File: src/rtl/pipe_stage_reg.sv
// Handshaked pipeline stage register with optional two-entry skid buffer,
// synchronous flush to a NOP payload and saturating stall accounting.
module pipe_stage_reg #(
  parameter int                        DATA_WIDTH    = 128,
  parameter logic [DATA_WIDTH-1:0]     RESET_PAYLOAD = {DATA_WIDTH{1'b0}},
  parameter int                        SKID          = 1,
  parameter int                        CNT_WIDTH     = 16
) (
  input  logic                  clk,
  input  logic                  reset_n,
  input  logic                  flush,
  input  logic                  in_valid,
  output logic                  in_ready,
  input  logic [DATA_WIDTH-1:0] in_data,
  output logic                  out_valid,
  input  logic                  out_ready,
  output logic [DATA_WIDTH-1:0] out_data,
  output logic [1:0]            occupancy,
  output logic [CNT_WIDTH-1:0]  stall_count
);

  localparam logic [1:0] OCC_EMPTY = 2'd0;
  localparam logic [1:0] OCC_ONE   = 2'd1;
  localparam logic [1:0] OCC_TWO   = 2'd2;

  localparam logic [CNT_WIDTH-1:0] CNT_MAX = {CNT_WIDTH{1'b1}};
  localparam logic [CNT_WIDTH-1:0] CNT_ONE = {{(CNT_WIDTH-1){1'b0}}, 1'b1};

  logic [1:0]            occ_q,   occ_d;
  logic [DATA_WIDTH-1:0] main_q,  main_d;
  logic [DATA_WIDTH-1:0] skid_q,  skid_d;
  logic [CNT_WIDTH-1:0]  stall_q, stall_d;
  logic                  in_fire_s;
  logic                  out_fire_s;

  // In skid mode in_ready comes straight from the state flops, never from out_ready.
  assign out_valid  = (occ_q != OCC_EMPTY);
  assign in_ready   = (SKID != 0) ? (occ_q != OCC_TWO) : (!out_valid || out_ready);
  assign in_fire_s  = in_valid && in_ready;
  assign out_fire_s = out_valid && out_ready;
  assign out_data   = main_q;
  assign occupancy  = occ_q;
  assign stall_count = stall_q;

  // Next-state and payload load selection; flush overrides every handshake.
  always_comb begin
    occ_d  = occ_q;
    main_d = main_q;
    skid_d = skid_q;
    if (flush) begin
      occ_d  = OCC_EMPTY;
      main_d = RESET_PAYLOAD;
      skid_d = RESET_PAYLOAD;
    end else if (SKID != 0) begin
      case (occ_q)
        OCC_EMPTY: begin
          if (in_fire_s) begin
            occ_d  = OCC_ONE;
            main_d = in_data;
          end else begin
            occ_d  = OCC_EMPTY;
          end
        end
        OCC_ONE: begin
          if (in_fire_s && out_ready) begin
            main_d = in_data;
          end else if (in_fire_s) begin
            occ_d  = OCC_TWO;
            skid_d = in_data;
          end else if (out_ready) begin
            occ_d  = OCC_EMPTY;
          end else begin
            occ_d  = OCC_ONE;
          end
        end
        OCC_TWO: begin
          // The skid beat is younger, so it moves up behind the departing main beat.
          if (out_ready) begin
            occ_d  = OCC_ONE;
            main_d = skid_q;
          end else begin
            occ_d  = OCC_TWO;
          end
        end
        default: begin
          occ_d = OCC_EMPTY;
        end
      endcase
    end else begin
      if (in_fire_s) begin
        occ_d  = OCC_ONE;
        main_d = in_data;
      end else if (out_fire_s) begin
        occ_d  = OCC_EMPTY;
      end else begin
        occ_d  = occ_q;
      end
    end
  end

  // Saturating back-pressure counter; deliberately survives flush.
  always_comb begin
    stall_d = stall_q;
    if (out_valid && !out_ready && (stall_q != CNT_MAX)) begin
      stall_d = stall_q + CNT_ONE;
    end else begin
      stall_d = stall_q;
    end
  end

  // State, payload and counter registers.
  always_ff @(posedge clk or negedge reset_n) begin
    if (!reset_n) begin
      occ_q   <= OCC_EMPTY;
      main_q  <= RESET_PAYLOAD;
      skid_q  <= RESET_PAYLOAD;
      stall_q <= {CNT_WIDTH{1'b0}};
    end else begin
      occ_q   <= occ_d;
      main_q  <= main_d;
      skid_q  <= skid_d;
      stall_q <= stall_d;
    end
  end

endmodule

File: config.mk
export PLATFORM = ihp-sg13g2
export DESIGN_NAME = pipe_stage_reg
export DESIGN_NICKNAME = d
export VERILOG_FILES = /design/src/rtl/pipe_stage_reg.sv
export SDC_FILE = /design/constraint.sdc
export NUM_CORES = 1
export LEC_CHECK = 0
export ABC_CLOCK_PERIOD_IN_PS = 2700
export BUFFER_PORTS_ARGS = -buffer_cell sg13g2_buf_4
export CAP_MARGIN = 30
export CORE_MARGIN = 25
export CORE_UTILIZATION = 61
export DETAILED_ROUTE_END_ITERATION = 8
export PLACE_DENSITY = 0.88
export SYNTH_ARGS = -nofsm -noshare
export SYNTH_HDL_FRONTEND = slang
export SYNTH_SLANG_ARGS = --single-unit
File: constraint.sdc
create_clock -name clk -period 2.7 [get_ports clk]
set_input_delay 0.54 -clock clk [delete_from_list [all_inputs] [get_ports clk]]
set_output_delay 0.54 -clock clk [all_outputs]
set_load 0.01 [all_outputs]
After elaboration in Yosys (flattened, before gate mapping):

Cells that the tools add are included.

* output and inout bits: 148
* flip-flop bits (word level): 274
* input bits: 133

* reduce and logical (&&, ||, !) cells: 12
* equality and inequality tests: 9
* add/subtract/negate cells: 1
* multiplexer cells: 15

Operators by type and width (number)
* 2-to-1 mux 128 bit: 7
* one-hot mux 128 bit (3 select lines): 1
* adder 16 x 1 -> 16 bit (second input constant): 1
* inequality test 16 bit (second input constant): 1
* inequality test 3 bit (second input constant): 4
* 2-to-1 mux 2 bit: 4
* one-hot mux 2 bit (3 select lines): 1
* nonzero test 2 bit: 3
* logical AND 1 bit: 4
* inequality test 2 bit (second input constant): 2
* AND reduction 4 bit: 1
* nonzero test 4 bit: 1
* AND reduction 3 bit: 1
* equality test 2 x 1 -> 1 bit (second input constant): 1
* equality test 2 bit (second input constant): 1
* logical NOT 2 bit: 1
* 2-to-1 mux 1 bit: 2
* logical NOT 1 bit: 1

Logic depth before layout (Yosys ltp):

Gate-level depths: netlist of run 1.

* word-level depth: 6
* mapped depth: 8

Worst setup path before layout of run 1:

No wires, ideal clock.

* kind: in2reg
* start: input port out_ready
* end: register main_q[0], in the netlist out_data[0]
* setup slack: 1.285 ns
* data required time: 2.569 ns
* stages: 8
* library setup time: 0.131 ns
* data arrival time: 1.284 ns
* path buffers: 4
* path through: buf_8 > mux2_2 > a22oi_1 > buf_8 > buf_16 > buf_16 > nor2b_2 > nor3_2

* word-level cells in the longest chain between the ends: 3
* elaborated cells between the ends (all ways): 4

Ends and longest elaborated chain
* start: declaration: line 16 `input logic out_ready,`
* logical AND 1 bit: line 65 `if (in_fire_s && out_ready) begin`
* inequality test 3 bit (no line)
* AND reduction 4 bit (no line) (*)
* end signal: assignment: line 120 `main_q <= main_d;`
* end: declaration: line 30 `logic [DATA_WIDTH-1:0] main_q, main_d;`

Every way passes the cells marked *; elsewhere a longest branch is shown, timed or not.
A chain may end at the register's enable or synchronous reset.

Final worst setup path of run 1:

* start: register occ_q[1], in the netlist occupancy[1]
* end: output port in_ready

* word-level cells in the longest chain between the ends: 1

Ends and longest elaborated chain
* start: declaration: line 29 `logic [1:0] occ_q, occ_d;`
* start signal: assignment: line 114 `occ_q <= OCC_EMPTY;`
* start signal: assignment: line 119 `occ_q <= occ_d;`
* inequality test 2 bit: line 38 `assign in_ready = (SKID != 0) ? (occ_q != OCC_TWO) : (!out_valid || out_ready);`
* end: declaration: line 13 `output logic in_ready,`

No other way between the ends.

==> results.sh, run 1 <==
export IMPL_dp_hpwl_um=41400
export IMPL_start_util=0.620
export IMPL_cp_arrival_ns=1.51
export IMPL_syn_nets=1350
export IMPL_rows=53
export IMPL_chipWidth_um=253
export IMPL_fin_crit_sh=0.759
export IMPL_clock_sinks=274
export IMPL_synth_cell_area_um2=25200
export IMPL_nets=1769
export IMPL_placed_cells=1590
export IMPL_via_per_inst=6.28
export IMPL_outcome="completed"
export IMPL_gp_congestion=0.551
export IMPL_max_stage_delay_ns=0.46
export IMPL_crit_chain="nor2b_1, buf_1, inv_1, buf_4"
export IMPL_synth_cells=1217
export IMPL_cts_repair_resized=0
export IMPL_grt_max_degree=9
export IMPL_finalSetupViolations=0
export IMPL_cp_data_required_time_ns=2.16
export IMPL_grt_pass1_wl_um=80600
export IMPL_reg2regPathDepth=7
export IMPL_synth_cell_types=30
export IMPL_core_area_um2=40600
export IMPL_drt_first_pass_iters=5
export IMPL_r2r_start="occupancy[1]"
export IMPL_post_drt_wl_per_cell_um=32.4
export IMPL_io_buffers=280
export IMPL_holdPathStages=2
export IMPL_final_setup_worst_slack_ns=0.652
export IMPL_io_pins=281
export IMPL_clockBufferDepth=3
export IMPL_r2r_setup_slack_ns=0.86
export IMPL_die_area_um2=64000
export IMPL_htreeDepth=3
export IMPL_drcViolationCount=0
export IMPL_pre_cts_slack_ns=0.645
export IMPL_grt_usage=0.107
export IMPL_insertion_delay_ns=0.31
export IMPL_wl_um=53200
export IMPL_slew_headroom=0.750
export IMPL_ant_nets=0
export IMPL_drv_fanout=0
export IMPL_grt_overflow=0
export IMPL_report_final_slew_viol_count=0
export IMPL_hold_viol=0
export IMPL_maxCapViolations=0
export IMPL_fin_cells=1640
export IMPL_cts_setup_buffers=0
export IMPL_antenna_cells=0
export IMPL_cp_end_kind="output port"
export IMPL_area_delta_synth_final_pct=22.4
export IMPL_ys_seq_area_frac=0.534
export IMPL_multi_input_area_um2=9050
export IMPL_die_h_um=253
export IMPL_cts_buffers=44
export IMPL_path_max_fanout=8
export IMPL_powerDensity_nw_per_um2=353
export IMPL_rsz0062_at_grt="false"
export IMPL_synth_seq_cells=274
export IMPL_period_minus_slack_ns=2.05
export IMPL_timing_worst_slew_pin_value_ns=0.627
export IMPL_skew_ns=0.0165
export IMPL_worstHoldStart="out_data[26]"
export IMPL_cts_hold_buf=0
export IMPL_routed_via_count=10306
export IMPL_ir_drop_v=0.00774
export IMPL_hp_class="flop to flop"
export IMPL_antenna_found_initial=0
export IMPL_yosys_warnings=1
export IMPL_cts_tree="done"
export IMPL_wl_metal4_um=1600
export IMPL_synth_top_cells_by_area="dfrbpq_1 53%, mux2_1 9.4%, nor3_2 7.9%"
export IMPL_area_sequential_um2=13400
export IMPL_tapCellCount=0
export IMPL_cpMaxStageDelayCell="nor2b_1"
export IMPL_fin_tns_setup_ns=0
export IMPL_critPathLaunchType="flop"
export IMPL_root_buffer="buf_8"
export IMPL_synth_area_leader_cell="dfrbpq_1"
export IMPL_p_leak_nw=901
export IMPL_wl_metal2_um=29300
export IMPL_critPathKind="flop to output port"
export IMPL_first_global_vias=10671
export IMPL_synth_ff_type="dfrbpq_1"
export IMPL_cts_clk_slew_worst_paths_ns=0.03
export IMPL_drtIter0Drc=710
export IMPL_layout_drive_gt1_share=0.364
export IMPL_clock_fmax_ghz=0.488
export IMPL_wl_metal3_um=22300
export IMPL_syn_area_per_cell_um2=20.7
export IMPL_synth_top_area_frac=0.534
export IMPL_fillers=1522
export IMPL_crit_start="occupancy[1]"
[layout by cell type, fill, tap and decap left out, types with 2 or more instances in the layout]
cell	count
buf_16	41
mux2_1	130
nor4_2	5
xor2_1	4
nor3_1	13
o21ai_1	2
nand4_1	4
inv_1	141
nand2_1	7
and2_1	2
nor2_1	137
buf_1	168
nor3_2	122
nand3_1	2
dfrbpq_1	274
nor2b_1	10
xnor2_1	3
or2_1	3
a22oi_1	130
nor2b_2	121
buf_2	14
buf_4	280
buf_8	12
a21oi_1	9
[where the power goes]
group / switching [mW] / internal [mW]
Clock: 1.20 / 2.44
Combinational: 0.568 / 0.666
Sequential: 0.155 / 5.83
[critical path, delay by kind of cell (launching register included)]
family | cells | cell delay [ns]
AND/OR/NAND/NOR | 1 | 0.46
flip-flops | 1 | 0.28
buffers and inverters | 3 | 0.47
[cells by family after synthesis]
family          synth area share
simple gates               0.201
buf+inv                    0.106
mux                       0.0946
xor+xnor                 0.00404
flops                      0.534
compound gates            0.0606
[routing by layer]
layer	vias to the layer above	share of wire	track usage
Metal5	-	0.00024	0
Metal1	5154	-	-
Metal3	271	0.42	0.157
Metal2	4877	0.55	0.280
Metal4	4	0.030	0.00225
[registers in the layout, summed over array words and instances (netlist names)]
name / flops
stall_count: 16
skid_q: 128
occupancy: 2
out_data: 128
[Yosys cell counts, drive strengths merged, types with 4 or more instances]
library cell / instances
dfrbpq: 274
inv: 141
nor2: 138
nor3: 135
mux2: 131
nor2b: 131
a22oi: 130
buf: 92
a21oi: 9
nand2: 7
nor4: 6
nand4: 4
xor2: 4
[cell type report]
cell class | instances | share of cell area
sequential | 274 | 0.436
inverter | 141 | 0.0249
multi-input combinational | 710 | 0.294
clock buffer | 50 | 0.0673
timing repair buffer | 465 | 0.178
[worst paths after layout]
| check | to |
|---|---|
| max in group asynchronous | out_data[80] |
| max | in_ready |
| min reg2reg | out_data[26] |
| max reg2reg | out_data[4] |
| min in group asynchronous | out_data[41] |
| min | out_data[26] |
[metrics by stage]
stage           util  power [mW]  instance area [um^2]  hold WS [ns]
2_1_floorplan      -        6.74                 25200         0.291
3_3_place_gp   0.707        7.21                 28700         0.287
3_5_place_dp   0.708        7.26                 28700         0.298
4_1_cts        0.759        10.9                 30800         0.307
5_1_grt        0.759        11.1                 30800         0.313
6_report       0.759        10.9                 30800         0.304
Note: power is estimated with default switching activity, not from simulation.
==> run 2, diff against run 1 <==
==> config.mk (replaced) <==
export PLATFORM = ihp-sg13g2
export DESIGN_NAME = pipe_stage_reg
export DESIGN_NICKNAME = d
export VERILOG_FILES = /design/src/rtl/pipe_stage_reg.sv
export SDC_FILE = /design/constraint.sdc
export NUM_CORES = 1
export LEC_CHECK = 0
export ABC_CLOCK_PERIOD_IN_PS = 2100
export BUFFER_PORTS_ARGS = -buffer_cell sg13g2_buf_4
export CAP_MARGIN = 30
export CORE_MARGIN = 25
export CORE_UTILIZATION = 56
export DETAILED_ROUTE_END_ITERATION = 8
export PLACE_DENSITY = 0.82
export SYNTH_ARGS = -nofsm -noshare
export SYNTH_HDL_FRONTEND = slang
export SYNTH_SLANG_ARGS = --single-unit
==> constraint.sdc (replaced) <==
create_clock -name clk -period 2.1 [get_ports clk]
set_input_delay 0.42 -clock clk [delete_from_list [all_inputs] [get_ports clk]]
set_output_delay 0.42 -clock clk [all_outputs]
set_load 0.01 [all_outputs]
==> run 2 against run 1 <==
Effect of this change:
- setup slack got worse by 0.36 ns
- non-clock buffer count rose by 17
- sequential share of layout area fell by 0.19 points
- critical path depth rose by 1
- count of clock-buffer cells in the layout did not move
- global-route usage fell by 0.92 points
- first-iteration DRC count fell by 6.9%
- sequential cell count did not move
- critical path type unchanged
- largest cell class unchanged
- highest routed layer is now Metal4
==> results.sh, run 2 (synthesized netlist as in run 1, its figures left out) <==
export IMPL_io_buffers=280
export IMPL_timing_worst_slew_pin_value_ns=0.352
export IMPL_reg2regPathDepth=7
export IMPL_crit_start="occupancy[1]"
export IMPL_cts_buffers=44
export IMPL_cts_hold_buf=0
export IMPL_die_area_um2=68600
export IMPL_holdPathStages=3
export IMPL_critPathKind="flop to output port"
export IMPL_pre_cts_slack_ns=0.257
export IMPL_grt_usage=0.0974
export IMPL_post_drt_wl_per_cell_um=31.0
export IMPL_wl_metal2_um=28200
export IMPL_drcViolationCount=0
export IMPL_slew_headroom=0.860
export IMPL_worstHoldStart="in_data[52]"
export IMPL_grt_max_degree=9
export IMPL_finalSetupViolations=0
export IMPL_finish_instance_area_um2=30900
export IMPL_routed_via_count=10128
export IMPL_layout_drive_gt1_share=0.360
export IMPL_r2r_end="out_data[105]"
export IMPL_report_final_slew_viol_count=0
export IMPL_root_buffer="buf_8"
export IMPL_crit_chain="nor2b_1, buf_1, buf_2, inv_1, buf_4"
export IMPL_chipWidth_um=262
export IMPL_fin_tns_setup_ns=0
export IMPL_tapCellCount=0
export IMPL_min_delay_worst_endpoint="skid_q[52]"
export IMPL_final_setup_worst_slack_ns=0.296
export IMPL_area_delta_synth_final_pct=23.0
export IMPL_cts_clk_slew_worst_paths_ns=0.03
export IMPL_cp_end_kind="output port"
export IMPL_via_per_inst=6.11
export IMPL_grt_overflow=0
export IMPL_drt_first_pass_iters=5
export IMPL_period_minus_slack_ns=1.80
export IMPL_cpMaxStageDelayCell="nor2b_1"
export IMPL_max_stage_delay_ns=0.33
export IMPL_drv_fanout=0
export IMPL_core_area_um2=43900
export IMPL_gp_congestion=0.560
export IMPL_cts_tree="done"
export IMPL_dp_hpwl_um=41600
export IMPL_r2r_setup_slack_ns=0.39
export IMPL_clock_sinks=274
export IMPL_die_h_um=262
export IMPL_hp_class="primary input to flop"
export IMPL_ant_nets=0
export IMPL_final_common_cell="buf_4"
export IMPL_highest_layer="Metal4"
export IMPL_antenna_cells=0
export IMPL_outcome="completed"
export IMPL_power_mw=13.9
export IMPL_layout_common_cells="282 x buf_4, 274 x dfrbpq_1, 186 x buf_1"
export IMPL_wl_metal4_um=1410
export IMPL_nets=1786
export IMPL_drtIter0Drc=661
export IMPL_maxCapViolations=0
export IMPL_htreeDepth=3
export IMPL_cp_arrival_ns=1.38
export IMPL_r2r_start="occupancy[1]"
export IMPL_insertion_delay_ns=0.30
export IMPL_ir_drop_v=0.00965
export IMPL_fin_crit_sh=0.859
export IMPL_wl_metal3_um=21800
export IMPL_p_leak_nw=1080
export IMPL_io_pins=281
export IMPL_critPathLaunchType="flop"
export IMPL_cp_data_required_time_ns=1.68
export IMPL_cts_setup_buffers=0
export IMPL_first_global_vias=10757
export IMPL_hold_viol=0
export IMPL_antenna_found_initial=0
export IMPL_clockBufferDepth=3
export IMPL_clock_fmax_ghz=0.554
export IMPL_start_util=0.573
export IMPL_grt_pass1_wl_um=78700
export IMPL_rsz0062_at_grt="false"
export IMPL_dpl_cell_area_um2=28900
export IMPL_wl_um=51400
export IMPL_path_max_fanout=7
export IMPL_powerDensity_nw_per_um2=451
export IMPL_cts_repair_resized=0
export IMPL_skew_ns=0.0107
export IMPL_rows=55
## run 2: report_power, final
group	switching (mW)	internal, mW	total (mW)
Combinational	0.710	0.861	1.57
Clock	1.54	3.14	4.68
Sequential	0.195	7.50	7.70
Total	2.45	11.5	13.9
## run 2: per-stage QoR
step,instances,hold slack (ns),utilization
final,1657,0.293,0.704
after global routing,1657,0.255,0.704
after CTS,1657,0.267,0.704
after detailed placement,1607,0.290,0.657
after global placement,1606,0.285,0.657
after floorplan,1217,0.291,-
## run 2: area by class of cell
cell class / count / area [um^2]
Clock buffer: 50 / 2070
Fill cell: 1880 / 13000
Inverter: 141 / 767
Multi-Input combinational cell: 710 / 9050
Sequential cell: 274 / 13400
Timing Repair Buffer: 482 / 5610
## run 2: worst max path at each step
stage | to | cells after the start
5_1_grt | in_ready | 5
2_1_floorplan | out_data[0] | 8
3_3_place_gp | out_data[113] | 9
3_5_place_dp | skid_q[39] | 10
4_1_cts | in_ready | 5
6_report | in_ready | 5
## run 2: worst max-delay path, delay by kind of cell (launching register included)
kind / cells / cell delay, ns
AND/OR/NAND/NOR: 1 / 0.33
flip-flops: 1 / 0.27
buffers and inverters: 4 / 0.48
## run 2: routing by layer
layer | GRT usage | up-vias
Metal1 | - | 5194
Metal2 | 0.250 | 4742
Metal3 | 0.147 | 192
Metal4 | 0.00282 | 0
Metal5 | 0 | -
==> run 3, diff against run 2 <==
--- a/config.mk
+++ b/config.mk
@@ -8,10 +8,14 @@
 export ABC_CLOCK_PERIOD_IN_PS = 2100
 export BUFFER_PORTS_ARGS = -buffer_cell sg13g2_buf_4
 export CAP_MARGIN = 30
+export CELL_PAD_IN_SITES_DETAIL_PLACEMENT = 0
+export CELL_PAD_IN_SITES_GLOBAL_PLACEMENT = 1
 export CORE_MARGIN = 25
-export CORE_UTILIZATION = 56
+export CORE_UTILIZATION = 46
 export DETAILED_ROUTE_END_ITERATION = 8
-export PLACE_DENSITY = 0.82
+export PLACE_DENSITY_LB_ADDON = 0.1
+export RECOVER_POWER = 100
+export REMOVE_ABC_BUFFERS = 1
 export SYNTH_ARGS = -nofsm -noshare
 export SYNTH_HDL_FRONTEND = slang
 export SYNTH_SLANG_ARGS = --single-unit
==> run 3 against run 2 <==
Effect of this change:
- maximum frequency is 1.9% higher
- wire length is 3.0% higher
- core utilization is 15 points lower
- global-route usage is 1.3 points lower
==> results.sh, run 3 (synthesized netlist as in run 1, its figures left out) <==
export IMPL_routed_via_count=9919
export IMPL_drtIter0Drc=310
export IMPL_io_pins=281
export IMPL_fin_cells=1655
export IMPL_via_per_inst=5.99
export IMPL_cts_setup_buffers=0
export IMPL_period_minus_slack_ns=1.77
export IMPL_drcViolationCount=0
export IMPL_chipWidth_um=284
export IMPL_die_area_um2=80600
export IMPL_slew_headroom=0.771
export IMPL_fin_tns_setup_ns=0
export IMPL_layout_drive_gt1_share=0.233
export IMPL_fin_util=0.552
export IMPL_rsz0062_at_grt="false"
export IMPL_power_mw=13.8
export IMPL_skew_ns=0.0117
export IMPL_cts_buffers=44
export IMPL_hold_slack_ns=0.288
export IMPL_outcome="completed"
export IMPL_cp_arrival_ns=1.35
export IMPL_grt_usage=0.0847
export IMPL_final_setup_worst_slack_ns=0.328
export IMPL_grt_overflow=0
export IMPL_io_buffers=280
export IMPL_cts_hold_buf=0
export IMPL_pre_cts_slack_ns=0.321
export IMPL_cp_data_required_time_ns=1.68
export IMPL_report_final_slew_viol_count=0
export IMPL_timing_worst_slew_pin_value_ns=0.574
export IMPL_htreeDepth=3
export IMPL_dpl_cell_area_um2=28900
export IMPL_finalSetupViolations=0
export IMPL_hold_viol=0
export IMPL_clockBufferDepth=3
export IMPL_nets=1784
export IMPL_p_leak_nw=1690
export IMPL_antenna_found_initial=0
export IMPL_powerDensity_nw_per_um2=464
export IMPL_placed_cells=1605
export IMPL_start_util=0.468
export IMPL_antenna_cells=0
export IMPL_drv_fanout=0
export IMPL_fin_crit_sh=0.844
export IMPL_ir_drop_v=0.0151
export IMPL_root_buffer="buf_8"
export IMPL_cts_tree="done"
export IMPL_rows=61
export IMPL_cp_end_kind="output port"
export IMPL_cts_repair_resized=0
export IMPL_hp_class="flop to flop"
export IMPL_critPathKind="flop to output port"
export IMPL_gp_congestion=0.551
export IMPL_ant_nets=0
export IMPL_post_drt_wl_per_cell_um=32.0
export IMPL_cts_clk_slew_worst_paths_ns=0.02
export IMPL_die_h_um=284
export IMPL_tapCellCount=0
export IMPL_core_area_um2=53800
export IMPL_path_max_fanout=8
export IMPL_grt_max_degree=9
export IMPL_finish_instance_area_um2=29700
export IMPL_drt_first_pass_iters=4
export IMPL_critPathLaunchType="flop"
export IMPL_area_delta_synth_final_pct=18.1
export IMPL_first_global_vias=10800
export IMPL_clock_fmax_ghz=0.564
export IMPL_clock_sinks=274
export IMPL_maxCapViolations=0
export IMPL_insertion_delay_ns=0.31
export IMPL_dp_hpwl_um=42700
export IMPL_grt_pass1_wl_um=79900
export IMPL_wl_um=53000
export IMPL_layout_common_cells="304 x buf_1, 274 x dfrbpq_1, 141 x inv_1"
export IMPL_final_common_cell="buf_1"
==> run 3: critical path, stage by stage (launching register included) <==
cell and delay [ns]:
dfrbpq_1 0.26, nor2b_1 0.35, buf_4 0.23, buf_8 0.10, inv_1 0.03, buf_1 0.09
==> run 3: routing by layer <==
| metal | share of wire | GRT usage | routed length, um |
|---|---|---|---|
| Metal4 | 0.0098 | 0 | 520 |
| Metal5 | 0 | 0 | 0 |
| Metal3 | 0.46 | 0.143 | 24500 |
| Metal2 | 0.53 | 0.202 | 27900 |
==> run 3: final timing paths <==
| path | depth (start not counted) | endpoint | from | slack [ns] |
|---|---|---|---|---|
| max in group asynchronous | 4 | out_data[67] | reset_n | 0.69 |
| worst max register to register | 7 | out_data[114] | occupancy[1] | 0.33 |
| min in group asynchronous | 2 | skid_q[62] | reset_n | 0.68 |
| worst max-delay path | 5 | in_ready | occupancy[1] | 0.33 |
| worst min register to register | 1 | stall_count[8] | stall_count[8] | 0.29 |
| worst min-delay path | 1 | stall_count[8] | stall_count[8] | 0.29 |
==> run 3: layout make-up <==
type                    instances  area (um^2)
inverters                     141          767
repair buffers                480         4750
fillers                      2944        24100
clock buffers                  50         2070
flip-flops and latches        274        13400
multi-input cells             710         8710
==> run 3: where the power goes <==
group	switching, mW	total (mW)	internal, mW
clock network	1.58	4.72	3.14
registers	0.170	7.67	7.50
logic	0.692	1.38	0.689
